[config.mk]
export PLATFORM = ihp-sg13g2
export DESIGN_NAME = traffic_sensor_conditioner
export DESIGN_NICKNAME = d
export VERILOG_FILES = /design/src/rtl/traffic_pkg.sv /design/src/rtl/traffic_debounce_ch.sv /design/src/rtl/traffic_sensor_conditioner.sv
export SDC_FILE = /design/constraint.sdc
export NUM_CORES = 1
export LEC_CHECK = 0
export ABC_AREA = 0
export BUFFER_PORTS_ARGS = -buffer_cell sg13g2_buf_4
export CAP_MARGIN = 40
export CORE_UTILIZATION = 55
export DETAILED_ROUTE_END_ITERATION = 8
export PLACE_DENSITY = 0.77
export SYNTH_ARGS = -nofsm -noshare
export SYNTH_HDL_FRONTEND = slang
export SYNTH_SLANG_ARGS = --single-unit
export TNS_END_PERCENT = 10
[constraint.sdc]
create_clock -name clk -period 1.5 [get_ports clk]
set_clock_uncertainty 0.1 [all_clocks]
set_input_delay 0.45 -clock clk [delete_from_list [all_inputs] [get_ports clk]]
set_output_delay 0.45 -clock clk [all_outputs]
set_load 0.03 [all_outputs]
[src/rtl/traffic_pkg.sv]
// Shared types and constants for the traffic-light controller and its input conditioning.
package traffic_pkg;

    typedef enum logic {LOW, HIGH} senseState;

    localparam int unsigned TRAFFIC_CLK_DIV    = 1000;
    localparam int unsigned TRAFFIC_STABLE_CNT = 4;

    localparam logic [1:0] GREEN  = 2'b00;
    localparam logic [1:0] YELLOW = 2'b01;
    localparam logic [1:0] RED    = 2'b10;

endpackage

[src/rtl/traffic_debounce_ch.sv]
// One sensor channel: two-flop synchroniser followed by a tick-driven stability filter.
module traffic_debounce_ch
    import traffic_pkg::*;
#(
    parameter int unsigned STABLE_CNT = TRAFFIC_STABLE_CNT
) (
    input  logic clk,
    input  logic NOT_RESET,
    input  logic tick,
    input  logic raw,
    output logic level
);

    localparam int unsigned CntW = $clog2(STABLE_CNT + 1);
    localparam logic [CntW-1:0] CntLast = CntW'(STABLE_CNT - 1);

    logic            s1;
    logic            s2;
    senseState       state_q;
    senseState       state_d;
    logic [CntW-1:0] cnt_q;
    logic [CntW-1:0] cnt_d;

    always_ff @(posedge clk or negedge NOT_RESET) begin
        if (!NOT_RESET) begin
            s1 <= 1'b0;
            s2 <= 1'b0;
        end else begin
            s1 <= raw;
            s2 <= s1;
        end
    end

    always_ff @(posedge clk or negedge NOT_RESET) begin
        if (!NOT_RESET) begin
            state_q <= LOW;
            cnt_q   <= '0;
        end else begin
            state_q <= state_d;
            cnt_q   <= cnt_d;
        end
    end

    // Any agreeing sample restarts the window; only STABLE_CNT differing ticks in a row flip.
    always_comb begin
        state_d = state_q;
        cnt_d   = cnt_q;
        if (tick) begin
            if (s2 == (state_q == HIGH)) begin
                cnt_d = '0;
            end else if (cnt_q == CntLast) begin
                state_d = (state_q == LOW) ? HIGH : LOW;
                cnt_d   = '0;
            end else begin
                cnt_d = cnt_q + 1'b1;
            end
        end
    end

    always_comb begin
        level = (state_q == HIGH);
    end

endmodule

[src/rtl/traffic_sensor_conditioner.sv]
// Synchronises and debounces the four traffic-controller pad inputs on a shared sample tick.
// Define TRAFFIC_SENSE_PULSE_EN to turn P and R into single-cycle rising-edge pulses.
module traffic_sensor_conditioner
    import traffic_pkg::*;
#(
    parameter int unsigned CLK_DIV    = TRAFFIC_CLK_DIV,
    parameter int unsigned STABLE_CNT = TRAFFIC_STABLE_CNT
) (
    input  logic clk,
    input  logic NOT_RESET,
    input  logic raw_ta,
    input  logic raw_tb,
    input  logic raw_p,
    input  logic raw_r,
    output logic Ta,
    output logic Tb,
    output logic P,
    output logic R,
    output logic sample_tick
);

    localparam int unsigned DivW = (CLK_DIV > 1) ? $clog2(CLK_DIV) : 1;
    localparam logic [DivW-1:0] DivLast = DivW'(CLK_DIV - 1);

    logic [DivW-1:0] div_q;
    logic            run_q;
    logic            level_ta;
    logic            level_tb;
    logic            level_p;
    logic            level_r;

    always_ff @(posedge clk or negedge NOT_RESET) begin
        if (!NOT_RESET) begin
            div_q <= '0;
            run_q <= 1'b0;
        end else begin
            div_q <= (div_q == DivLast) ? '0 : div_q + 1'b1;
            run_q <= 1'b1;
        end
    end

    // run_q keeps the tick low in reset, which matters when CLK_DIV is 1 and the count is pinned.
    assign sample_tick = run_q && (div_q == DivLast);

    traffic_debounce_ch #(.STABLE_CNT(STABLE_CNT)) u_ch_ta (
        .clk       (clk),
        .NOT_RESET (NOT_RESET),
        .tick      (sample_tick),
        .raw       (raw_ta),
        .level     (level_ta)
    );

    traffic_debounce_ch #(.STABLE_CNT(STABLE_CNT)) u_ch_tb (
        .clk       (clk),
        .NOT_RESET (NOT_RESET),
        .tick      (sample_tick),
        .raw       (raw_tb),
        .level     (level_tb)
    );

    traffic_debounce_ch #(.STABLE_CNT(STABLE_CNT)) u_ch_p (
        .clk       (clk),
        .NOT_RESET (NOT_RESET),
        .tick      (sample_tick),
        .raw       (raw_p),
        .level     (level_p)
    );

    traffic_debounce_ch #(.STABLE_CNT(STABLE_CNT)) u_ch_r (
        .clk       (clk),
        .NOT_RESET (NOT_RESET),
        .tick      (sample_tick),
        .raw       (raw_r),
        .level     (level_r)
    );

    assign Ta = level_ta;
    assign Tb = level_tb;

`ifdef TRAFFIC_SENSE_PULSE_EN
    logic level_p_d;
    logic level_r_d;

    always_ff @(posedge clk or negedge NOT_RESET) begin
        if (!NOT_RESET) begin
            level_p_d <= 1'b0;
            level_r_d <= 1'b0;
        end else begin
            level_p_d <= level_p;
            level_r_d <= level_r;
        end
    end

    assign P = level_p & ~level_p_d;
    assign R = level_r & ~level_r_d;
`else
    assign P = level_p;
    assign R = level_r;
`endif

endmodule
==> results of run 1 <==
## flip-flops by register name, indices dropped and copies added, names as in the netlist
register and count:
u_ch_p.level 1, u_ch_r.s2 1, u_ch_r.level 1, u_ch_p.cnt_q 3, u_ch_tb.level 1, u_ch_tb.s1 1
div_q 10, run_q 1, u_ch_p.s1 1, u_ch_ta.s1 1, u_ch_ta.s2 1, u_ch_r.cnt_q 3
u_ch_ta.level 1, u_ch_tb.s2 1, u_ch_r.s1 1, u_ch_ta.cnt_q 3, u_ch_tb.cnt_q 3, u_ch_p.s2 1
## synthesized netlist by cell type
cell      count
inv_1         7
inv_4         1
dfrbpq_1     35
a21oi_1       8
nor4_2        4
o21ai_1      15
mux2_1        4
a21o_1        7
xnor2_1       7
nand2_1      14
or2_1         2
nand3_1       3
buf_4         2
nor2b_1       1
buf_8         2
and2_1        1
nor4_1        4
tiehi         1
nand3b_1      4
nand2_2       1
nor3_1        1
nand4_1       2
and3_1        2
xor2_1        7
and4_1        2
## final cells by class
cell class              count  share of cell area, %
flip-flops and latches     35                   53.1
tie cells                   1                  0.223
repair buffers             29                   8.97
multi-input cells          89                   31.3
clock buffers               9                   4.01
inverters                   8                   1.50
clock inverters             5                  0.836
## power breakdown
part / switching (W) / total, W / internal [W]
logic: 0.0000169 / 0.0000290 / 0.0000120
clock network: 0.000222 / 0.000452 / 0.000230
registers: 0.00000459 / 0.00126 / 0.00126
## cell families after synthesis
family	share of synthesized area (%)
other	0.253
muxes	2.53
AOI/OAI and AO/OA	10.4
DFF	59.9
and+or+nand+nor	15.5
buffers and inverters	4.37
xor gates and xnor gates	7.10
## how the worst max path moves through the flow
| stage | from | end | cells after the start |
|---|---|---|---|
| detailed placement | div_q[0]$_DFF_PN0_ | u_ch_p.level$_DFFE_PN0P_ | 6 |
| floorplan | div_q[5]$_DFF_PN0_ | sample_tick | 6 |
| CTS | div_q[7]$_DFF_PN0_ | sample_tick | 5 |
| finish | div_q[1]$_DFF_PN0_ | sample_tick | 5 |
| global route | div_q[8]$_DFF_PN0_ | sample_tick | 5 |
| global placement | div_q[0]$_DFF_PN0_ | u_ch_p.level$_DFFE_PN0P_ | 6 |
## per-layer routing
| metal | global-route usage (%) | vias to the layer above | part of all wire, % |
|---|---|---|---|
| Metal1 | - | 574 | - |
| Metal2 | 15.3 | 499 | 57 |
| Metal3 | 8.47 | 17 | 41 |
| Metal4 | 0 | 0 | 1.7 |
| Metal5 | 0 | - | 0 |
## metrics by stage
step | power (W) | util, %
5_1_grt | 0.00179 | 66.9
2_1_floorplan | 0.00128 | -
6_report | 0.00174 | 66.9
3_5_place_dp | 0.00130 | 62.2
3_3_place_gp | 0.00130 | 62.2
4_1_cts | 0.00175 | 65.9
## layout by cell type (no fill, tap or decap), drive strengths merged, types with 3 or more instances in the layout
master / synthesis / final
nand2: 15 / 15
inv: 8 / 13
nor4: 8 / 8
xnor2: 7 / 7
a21oi: 8 / 8
o21ai: 15 / 15
buf: 4 / 38
mux2: 4 / 4
nand3: 3 / 3
dfrbpq: 35 / 35
nand3b: 4 / 4
xor2: 7 / 7
a21o: 7 / 7
## what timing repair did
action	in CTS	in global routing
pin swaps	2	3
endpoints found under the setup margin	1	1
gates resized for setup	8	3
setup buffers	0	6
==> flow_summary.yaml, run 1 <==
critical_path:
  crit-reg2reg-launch: "div_q[1]$_DFF_PN0_"
  worstRegToRegCells: 6
  slowest_stage: "dfrbpq_2"
  crit_chain: "and3_1 -> nand3_1 -> or2_1 -> inv_4 -> buf_8"
  timing.reg2reg.setup_slack_ns: 0.13
  end_kind: "output pin"
  cp.required_ns: 0.95
  cp-start-kind: "flop"
  cp_max_fo: 4
  crit_type: "reg -> out"
  reg2reg_to: "u_ch_p.level$_DFFE_PN0P_"
  crit_family: "simple AND/OR/NAND/NOR gates"
  crit_buf_inv: 2
  worstPathArrival_ns: 0.94
  critical-path-max-stage-delay_ns: 0.20
sta:
  fanout_violations: 0
  period_minus_slack_ns: 1.49
  max_freq_mhz: 671
  worst_slack_ns: 0.0103
  setup_viol_count_final: 0
  slew_headroom_pct: 87.4
  tns_ns: 0
  final-max-slew-violation-count: 0
  holdWs_ns: 0.0986
  tightest_slew_ns: 0.316
  fin_crit_sh_pct: 99.3
  rsz0062_at_grt: "true"
  hold_viol: 0
grt:
  grt_max_degree: 9
  grt_pass1_vias: 1112
  globalRouteTotalUtil_pct: 5.74
  antenna_found_initial: 0
  grt_overflow_total: 0
  grt_pass1_wl_microns: 6840
finish:
  syn_to_final_growth_pct: 13.8
  post_layout_nonfiller_instances: 176
  final_area_sq_mm: 0.00326
  n_antenna_cell: 0
  drive_above_1_share_pct: 19.9
  seq_area_sq_mm: 0.00173
  multiInputGateArea_sq_mm: 0.00102
  fill_cells: 207
  fin_nets: 179
detailed_routing:
  wl_per_cell_microns: 24.2
  wl_metal4_microns: 74
  drt_iter0_drc: 86
  drcViolationCount: 0
  wl_metal3_microns: 1740
  drtAntennaViolNets: 0
  viasPerCell: 6.19
  firstDrtPassIters: 4
  wl_microns: 4260
  vias: 1090
  wl_metal2_microns: 2450
placement:
  place.gp.congestion: 0.455
  placed_area_sq_mm: 0.00303
  dp.cells: 156
  portBuffers: 10
  place_hpwl_microns: 2860
  post-place-ws_ns: 0.152
floorplanning:
  dieArea_sq_mm: 0.0115
  ios: 11
  rows: 18
  core_sq_mm: 0.00487
  die_w_microns: 107
  tap_cells: 0
  start_util_pct: 58.8
  die_h_microns: 107
min_path:
  holdPathStages: 0
  min_path_type: "reg -> reg"
  hold_start: "u_ch_r.s1$_DFF_PN0_"
  hold_end: "u_ch_r.s2$_DFF_PN0_"
clocking:
  hold_buffers: 0
  clockBufferDepth: 2
  tritoncts: "done"
  cts.reportedPaths.clkPinSlew_ns: 0.04
  insertion_delay_ns: 0.22
  cts_buffers: 9
  htree_num_levels: 3
  cts_num_sinks: 35
  cts-root-buf: "buf_4"
pwr:
  ir_drop_uv: 2980
  power_per_cell_area_mw_per_mm2: 534
  power.leakage_nw: 123
synth:
  ys_seq_area_share_pct: 59.9
  synth_cell_types: 25
  ys_seq_elements: 35
  synthCells: 137
  yosysTopAreaCell: "dfrbpq_1"
  ys_top_cells_by_area: "dfrbpq_1, o21ai_1, nand2_1"
  syn-cell-area_sq_mm: 0.00286
  synth_nets: 143
  yosysTopAreaCellShare_pct: 59.9
  syn_avg_cell_area_sq_um: 20.9
  yosys_warnings: 1
flow_run:
  maxCapViolCount: 0
status:
  status: "completed"
Note: power is estimated with default switching activity, not from simulation.
==> run 2: changes to the inputs <==
- SETUP_SLACK_MARGIN: default -> 0.02
==> run 2 against run 1 <==
Final cell count up 2.3%; largest cell class unchanged; routed wire length increased by 0.42%; count of clock-buffer cells in the layout is the same; register-to-register slack got worse by 0.04 ns; worst hold slack worse by 0.0012 ns; largest power group unchanged; sequential power is essentially flat; combinational power about the same; utilization increased by 0.71 points; via count rose by 1.7%.
==> flow_summary.yaml, run 2 (synthesis results as in run 1) <==
status:
  status: "completed"
critical_path:
  crit_type: "reg -> out"
  timing.reg2reg.setup_slack_ns: 0.09
  worstSetupStartpoint: "div_q[1]$_DFF_PN0_"
  worstPathArrival_ns: 0.93
  cp-start-kind: "flop"
  cp_max_fo: 4
  crit_end: "sample_tick"
  crit-reg2reg-launch: "div_q[1]$_DFF_PN0_"
  cp.required_ns: 0.95
  end_kind: "output pin"
  reg2reg_to: "u_ch_p.level$_DFFE_PN0P_"
  worstRegToRegCells: 8
clocking:
  cts.reportedPaths.clkPinSlew_ns: 0.04
  cts_num_sinks: 35
  tritoncts: "done"
  clockBufferDepth: 2
  cts_buffers: 9
  htree_num_levels: 3
  insertion_delay_ns: 0.22
  hold_buffers: 0
  cts-root-buf: "buf_4"
grt:
  grt_max_degree: 9
  grt_overflow_total: 0
  globalRouteTotalUtil_pct: 5.89
  grt_pass1_wl_microns: 7030
  grt_pass1_vias: 1144
  antenna_found_initial: 0
sta:
  final-max-slew-violation-count: 0
  hold_viol: 0
  slew_headroom_pct: 87.5
  rsz0062_at_grt: "true"
  fin_crit_sh_pct: 98.8
  period_minus_slack_ns: 1.48
  tns_ns: 0
  setup_viol_count_final: 0
  max_freq_mhz: 675
  fanout_violations: 0
  tightest_slew_ns: 0.314
min_path:
  min_path_type: "reg -> reg"
detailed_routing:
  wl_metal4_microns: 103
  drtAntennaViolNets: 0
  wl_per_cell_microns: 23.8
  drt_iter0_drc: 104
  viasPerCell: 6.16
  wl_metal3_microns: 1720
  vias: 1108
  drcViolationCount: 0
  wl_metal2_microns: 2450
  firstDrtPassIters: 4
  wl_microns: 4280
floorplanning:
  die_h_microns: 107
  die_w_microns: 107
  core_sq_mm: 0.00487
  tap_cells: 0
  rows: 18
  ios: 11
  start_util_pct: 58.8
  dieArea_sq_mm: 0.0115
placement:
  dp.cells: 156
  portBuffers: 10
  place_hpwl_microns: 2860
  place.gp.congestion: 0.455
finish:
  largest_reg_flops: 10
  final_common_cell: "dfrbpq_1"
  syn_to_final_growth_pct: 15.0
  final_cell_mix: "dfrbpq_1, buf_1, buf_4, o21ai_1, nand2_1"
  post_layout_nonfiller_instances: 180
  n_antenna_cell: 0
  top_register: "div_q"
  fin_nets: 183
  drive_above_1_share_pct: 19.4
pwr:
  power_per_cell_area_mw_per_mm2: 530
  ir_drop_uv: 3010
  power.leakage_nw: 120
  finalPower_w: 0.00174
flow_run:
  maxCapViolCount: 0
run 2: power breakdown:
| part | switching [W] | internal, W |
|---|---|---|
| combinational | 0.0000170 | 0.0000120 |
| clock | 0.000225 | 0.000230 |
| sequential | 0.00000466 | 0.00125 |
run 2: through the flow:
stage                     worst slack [ns]  hold WS (ns)  cell area, sq um  util (%)
final                               0.0181        0.0974              3290      67.6
after global routing               -0.0295         0.100              3290      67.6
after CTS                           0.0211         0.102              3270      67.2
after detailed placement             0.152        0.0868              3030      62.2
after global placement               0.184        0.0846              3030      62.2
after floorplan                     0.0893        0.0836              2860         -
run 2: final cells by class:
| class | count | area, sq um |
|---|---|---|
| Inverter | 8 | 49.0 |
| Clock inverter | 5 | 27.2 |
| Sequential cell | 35 | 1730 |
| Tie cell | 1 | 7.26 |
| Clock buffer | 9 | 131 |
| Multi-Input combinational cell | 89 | 1020 |
| Fill cell | 209 | 1570 |
| Timing Repair Buffer | 33 | 328 |
run 2: repair_timing:
action / in CTS / in global routing
endpoints found under the setup margin: 1 / 4
pin swaps: 3 / 3
cloned: 0 / 0
setup buffers: 8 / 2
gates resized for setup: 10 / 2
run 2: routing by layer:
layer,global-route usage (%),share of wire (%)
Metal4,0,2.4
Metal3,8.57,40
Metal2,15.9,57
Metal5,0,0
run 2: worst max-delay path, stage by stage (launching register included):
cell	delay, ns
dfrbpq_2	0.20
and3_1	0.12
nand3_1	0.11
or2_1	0.16
inv_4	0.05
buf_8	0.08
run 2: how the worst min path moves through the flow:
stage,to,cells past startpoint,from
floorplan,u_ch_p.s2$_DFF_PN0_,0,u_ch_p.s1$_DFF_PN0_
global placement,u_ch_tb.s2$_DFF_PN0_,0,u_ch_tb.s1$_DFF_PN0_
detailed placement,u_ch_tb.s2$_DFF_PN0_,0,u_ch_tb.s1$_DFF_PN0_
CTS,u_ch_r.s2$_DFF_PN0_,0,u_ch_r.s1$_DFF_PN0_
global route,u_ch_r.s2$_DFF_PN0_,0,u_ch_r.s1$_DFF_PN0_
finish,u_ch_r.s2$_DFF_PN0_,0,u_ch_r.s1$_DFF_PN0_
==> run 3: changes to the inputs <==
- CORE_UTILIZATION: 55 -> 35
- PLACE_DENSITY: 0.77 -> 0.54
==> run 3 against run 2 <==
Non-clock buffer count increased by 6; total power decreased by 0.16%; sequential share of layout area decreased by 0.77 points; die area increased by 37%; critical endpoint unchanged.
==> flow_summary.yaml, run 3 (synthesis results as in run 1) <==
status:
  status: "completed"
detailed_routing:
  drcViolationCount: 0
  wl_per_cell_microns: 23.1
  wl_metal4_microns: 38
  wl_metal2_microns: 2430
  viasPerCell: 5.96
  wl_microns: 4300
  drtAntennaViolNets: 0
  wl_metal3_microns: 1830
  firstDrtPassIters: 4
  vias: 1108
  drt_iter0_drc: 57
floorplanning:
  rows: 23
  die_w_microns: 125
  core_sq_mm: 0.00780
  start_util_pct: 36.7
  tap_cells: 0
  die_h_microns: 125
  dieArea_sq_mm: 0.0157
  ios: 11
sta:
  max_freq_mhz: 682
  fin_crit_sh_pct: 97.8
  worst_slack_ns: 0.0334
  period_minus_slack_ns: 1.47
  slew_headroom_pct: 91.2
  hold_viol: 0
  rsz0062_at_grt: "true"
  fanout_violations: 0
  tns_ns: 0
  setup_viol_count_final: 0
  holdWs_ns: 0.0979
  final-max-slew-violation-count: 0
  tightest_slew_ns: 0.221
finish:
  final_common_cell: "dfrbpq_1"
  top_register: "div_q"
  largest_reg_flops: 10
  n_antenna_cell: 0
  finalCoreUtilization_pct: 42.8
  drive_above_1_share_pct: 19.4
  fin_nets: 189
  final_cell_mix: "dfrbpq_1, buf_1, buf_4, o21ai_1, nand2_1"
  final_area_sq_mm: 0.00334
  syn_to_final_growth_pct: 16.5
min_path:
  holdPathStages: 0
  min_path_type: "reg -> reg"
grt:
  globalRouteTotalUtil_pct: 4.35
  grt_pass1_vias: 1175
  grt_pass1_wl_microns: 7280
  grt_overflow_total: 0
  grt_max_degree: 9
  antenna_found_initial: 0
placement:
  placed_area_sq_mm: 0.00305
  portBuffers: 10
  place.gp.congestion: 0.458
  place_hpwl_microns: 3010
  post-place-ws_ns: 0.180
critical_path:
  cp-start-kind: "flop"
  cp.required_ns: 0.95
  worstPathArrival_ns: 0.92
  cp_max_fo: 2
  crit_type: "reg -> out"
  end_kind: "output pin"
  worstRegToRegCells: 10
clocking:
  tritoncts: "done"
  cts-root-buf: "buf_4"
  hold_buffers: 0
  cts_num_sinks: 35
  cts_buffers: 9
  htree_num_levels: 3
  cts.reportedPaths.clkPinSlew_ns: 0.04
  insertion_delay_ns: 0.22
  clockBufferDepth: 2
pwr:
  ir_drop_uv: 2580
  power_per_cell_area_mw_per_mm2: 522
  power.leakage_nw: 296
flow_run:
  maxCapViolCount: 0
-- run 3: changes by cell type in the layout (fill, tap and decap cells not counted) --
cell      previous run  this run
buf_2                0         1
inv_1               12        11
dfrbpq_1            27        28
dfrbpq_2             8         7
buf_1               22        27
inv_2                0         1
-- run 3: power breakdown --
group / switching, W / internal, W
registers: 0.00000455 / 0.00126
clock network: 0.000221 / 0.000229
logic: 0.0000177 / 0.0000128
-- run 3: routing by layer --
layer	GRT usage (%)	share of wire [%]
Metal5	0	0
Metal4	0	0.88
Metal3	6.44	43
Metal2	11.6	57
-- run 3: layout make-up --
cell class	instances	area [sq um]
fillers	473	4470
flip-flops and latches	35	1730
multi-input cells	89	1020
repair buffers	39	374
clock buffers	9	131
inverters	8	50.8
clock inverters	5	27.2
tie cells	1	7.26
-- run 3: repair_timing --
item                       in CTS  in global routing
setup endpoints to repair       1                  8
setup buffers                  12                  1
gates resized for setup         8                  3
pin swaps                       4                  3
-- run 3: worst max-delay path, cell delays in order (launching register included) --
cell and delay [ns]:
dfrbpq_2 0.19, and3_1 0.13, nand3_1 0.10, or2_1 0.16
inv_4 0.04, buf_8 0.07
-- run 3: final timing paths --
| path | start | endpoint | slack (ns) |
|---|---|---|---|
| worst min register to register | u_ch_tb.s1$_DFF_PN0_ | u_ch_tb.s2$_DFF_PN0_ | 0.1 |
| worst max register to register | div_q[0]$_DFF_PN0_ | u_ch_p.cnt_q[1]$_DFFE_PN0P_ | 0.15 |
| worst min-delay path | u_ch_tb.s1$_DFF_PN0_ | u_ch_tb.s2$_DFF_PN0_ | 0.1 |
| min in group asynchronous | NOT_RESET | u_ch_tb.cnt_q[0]$_DFFE_PN0P_ | 0.33 |
| max in group asynchronous | NOT_RESET | div_q[3]$_DFF_PN0_ | 0.68 |
| worst max-delay path | div_q[0]$_DFF_PN0_ | sample_tick | 0.03 |
-- run 3: metrics by stage --
stage                     cells  total power (W)
final                       186          0.00174
after global routing        186          0.00180
after CTS                   185          0.00176
after detailed placement    159          0.00130
after global placement      159          0.00130
after floorplan             137          0.00128
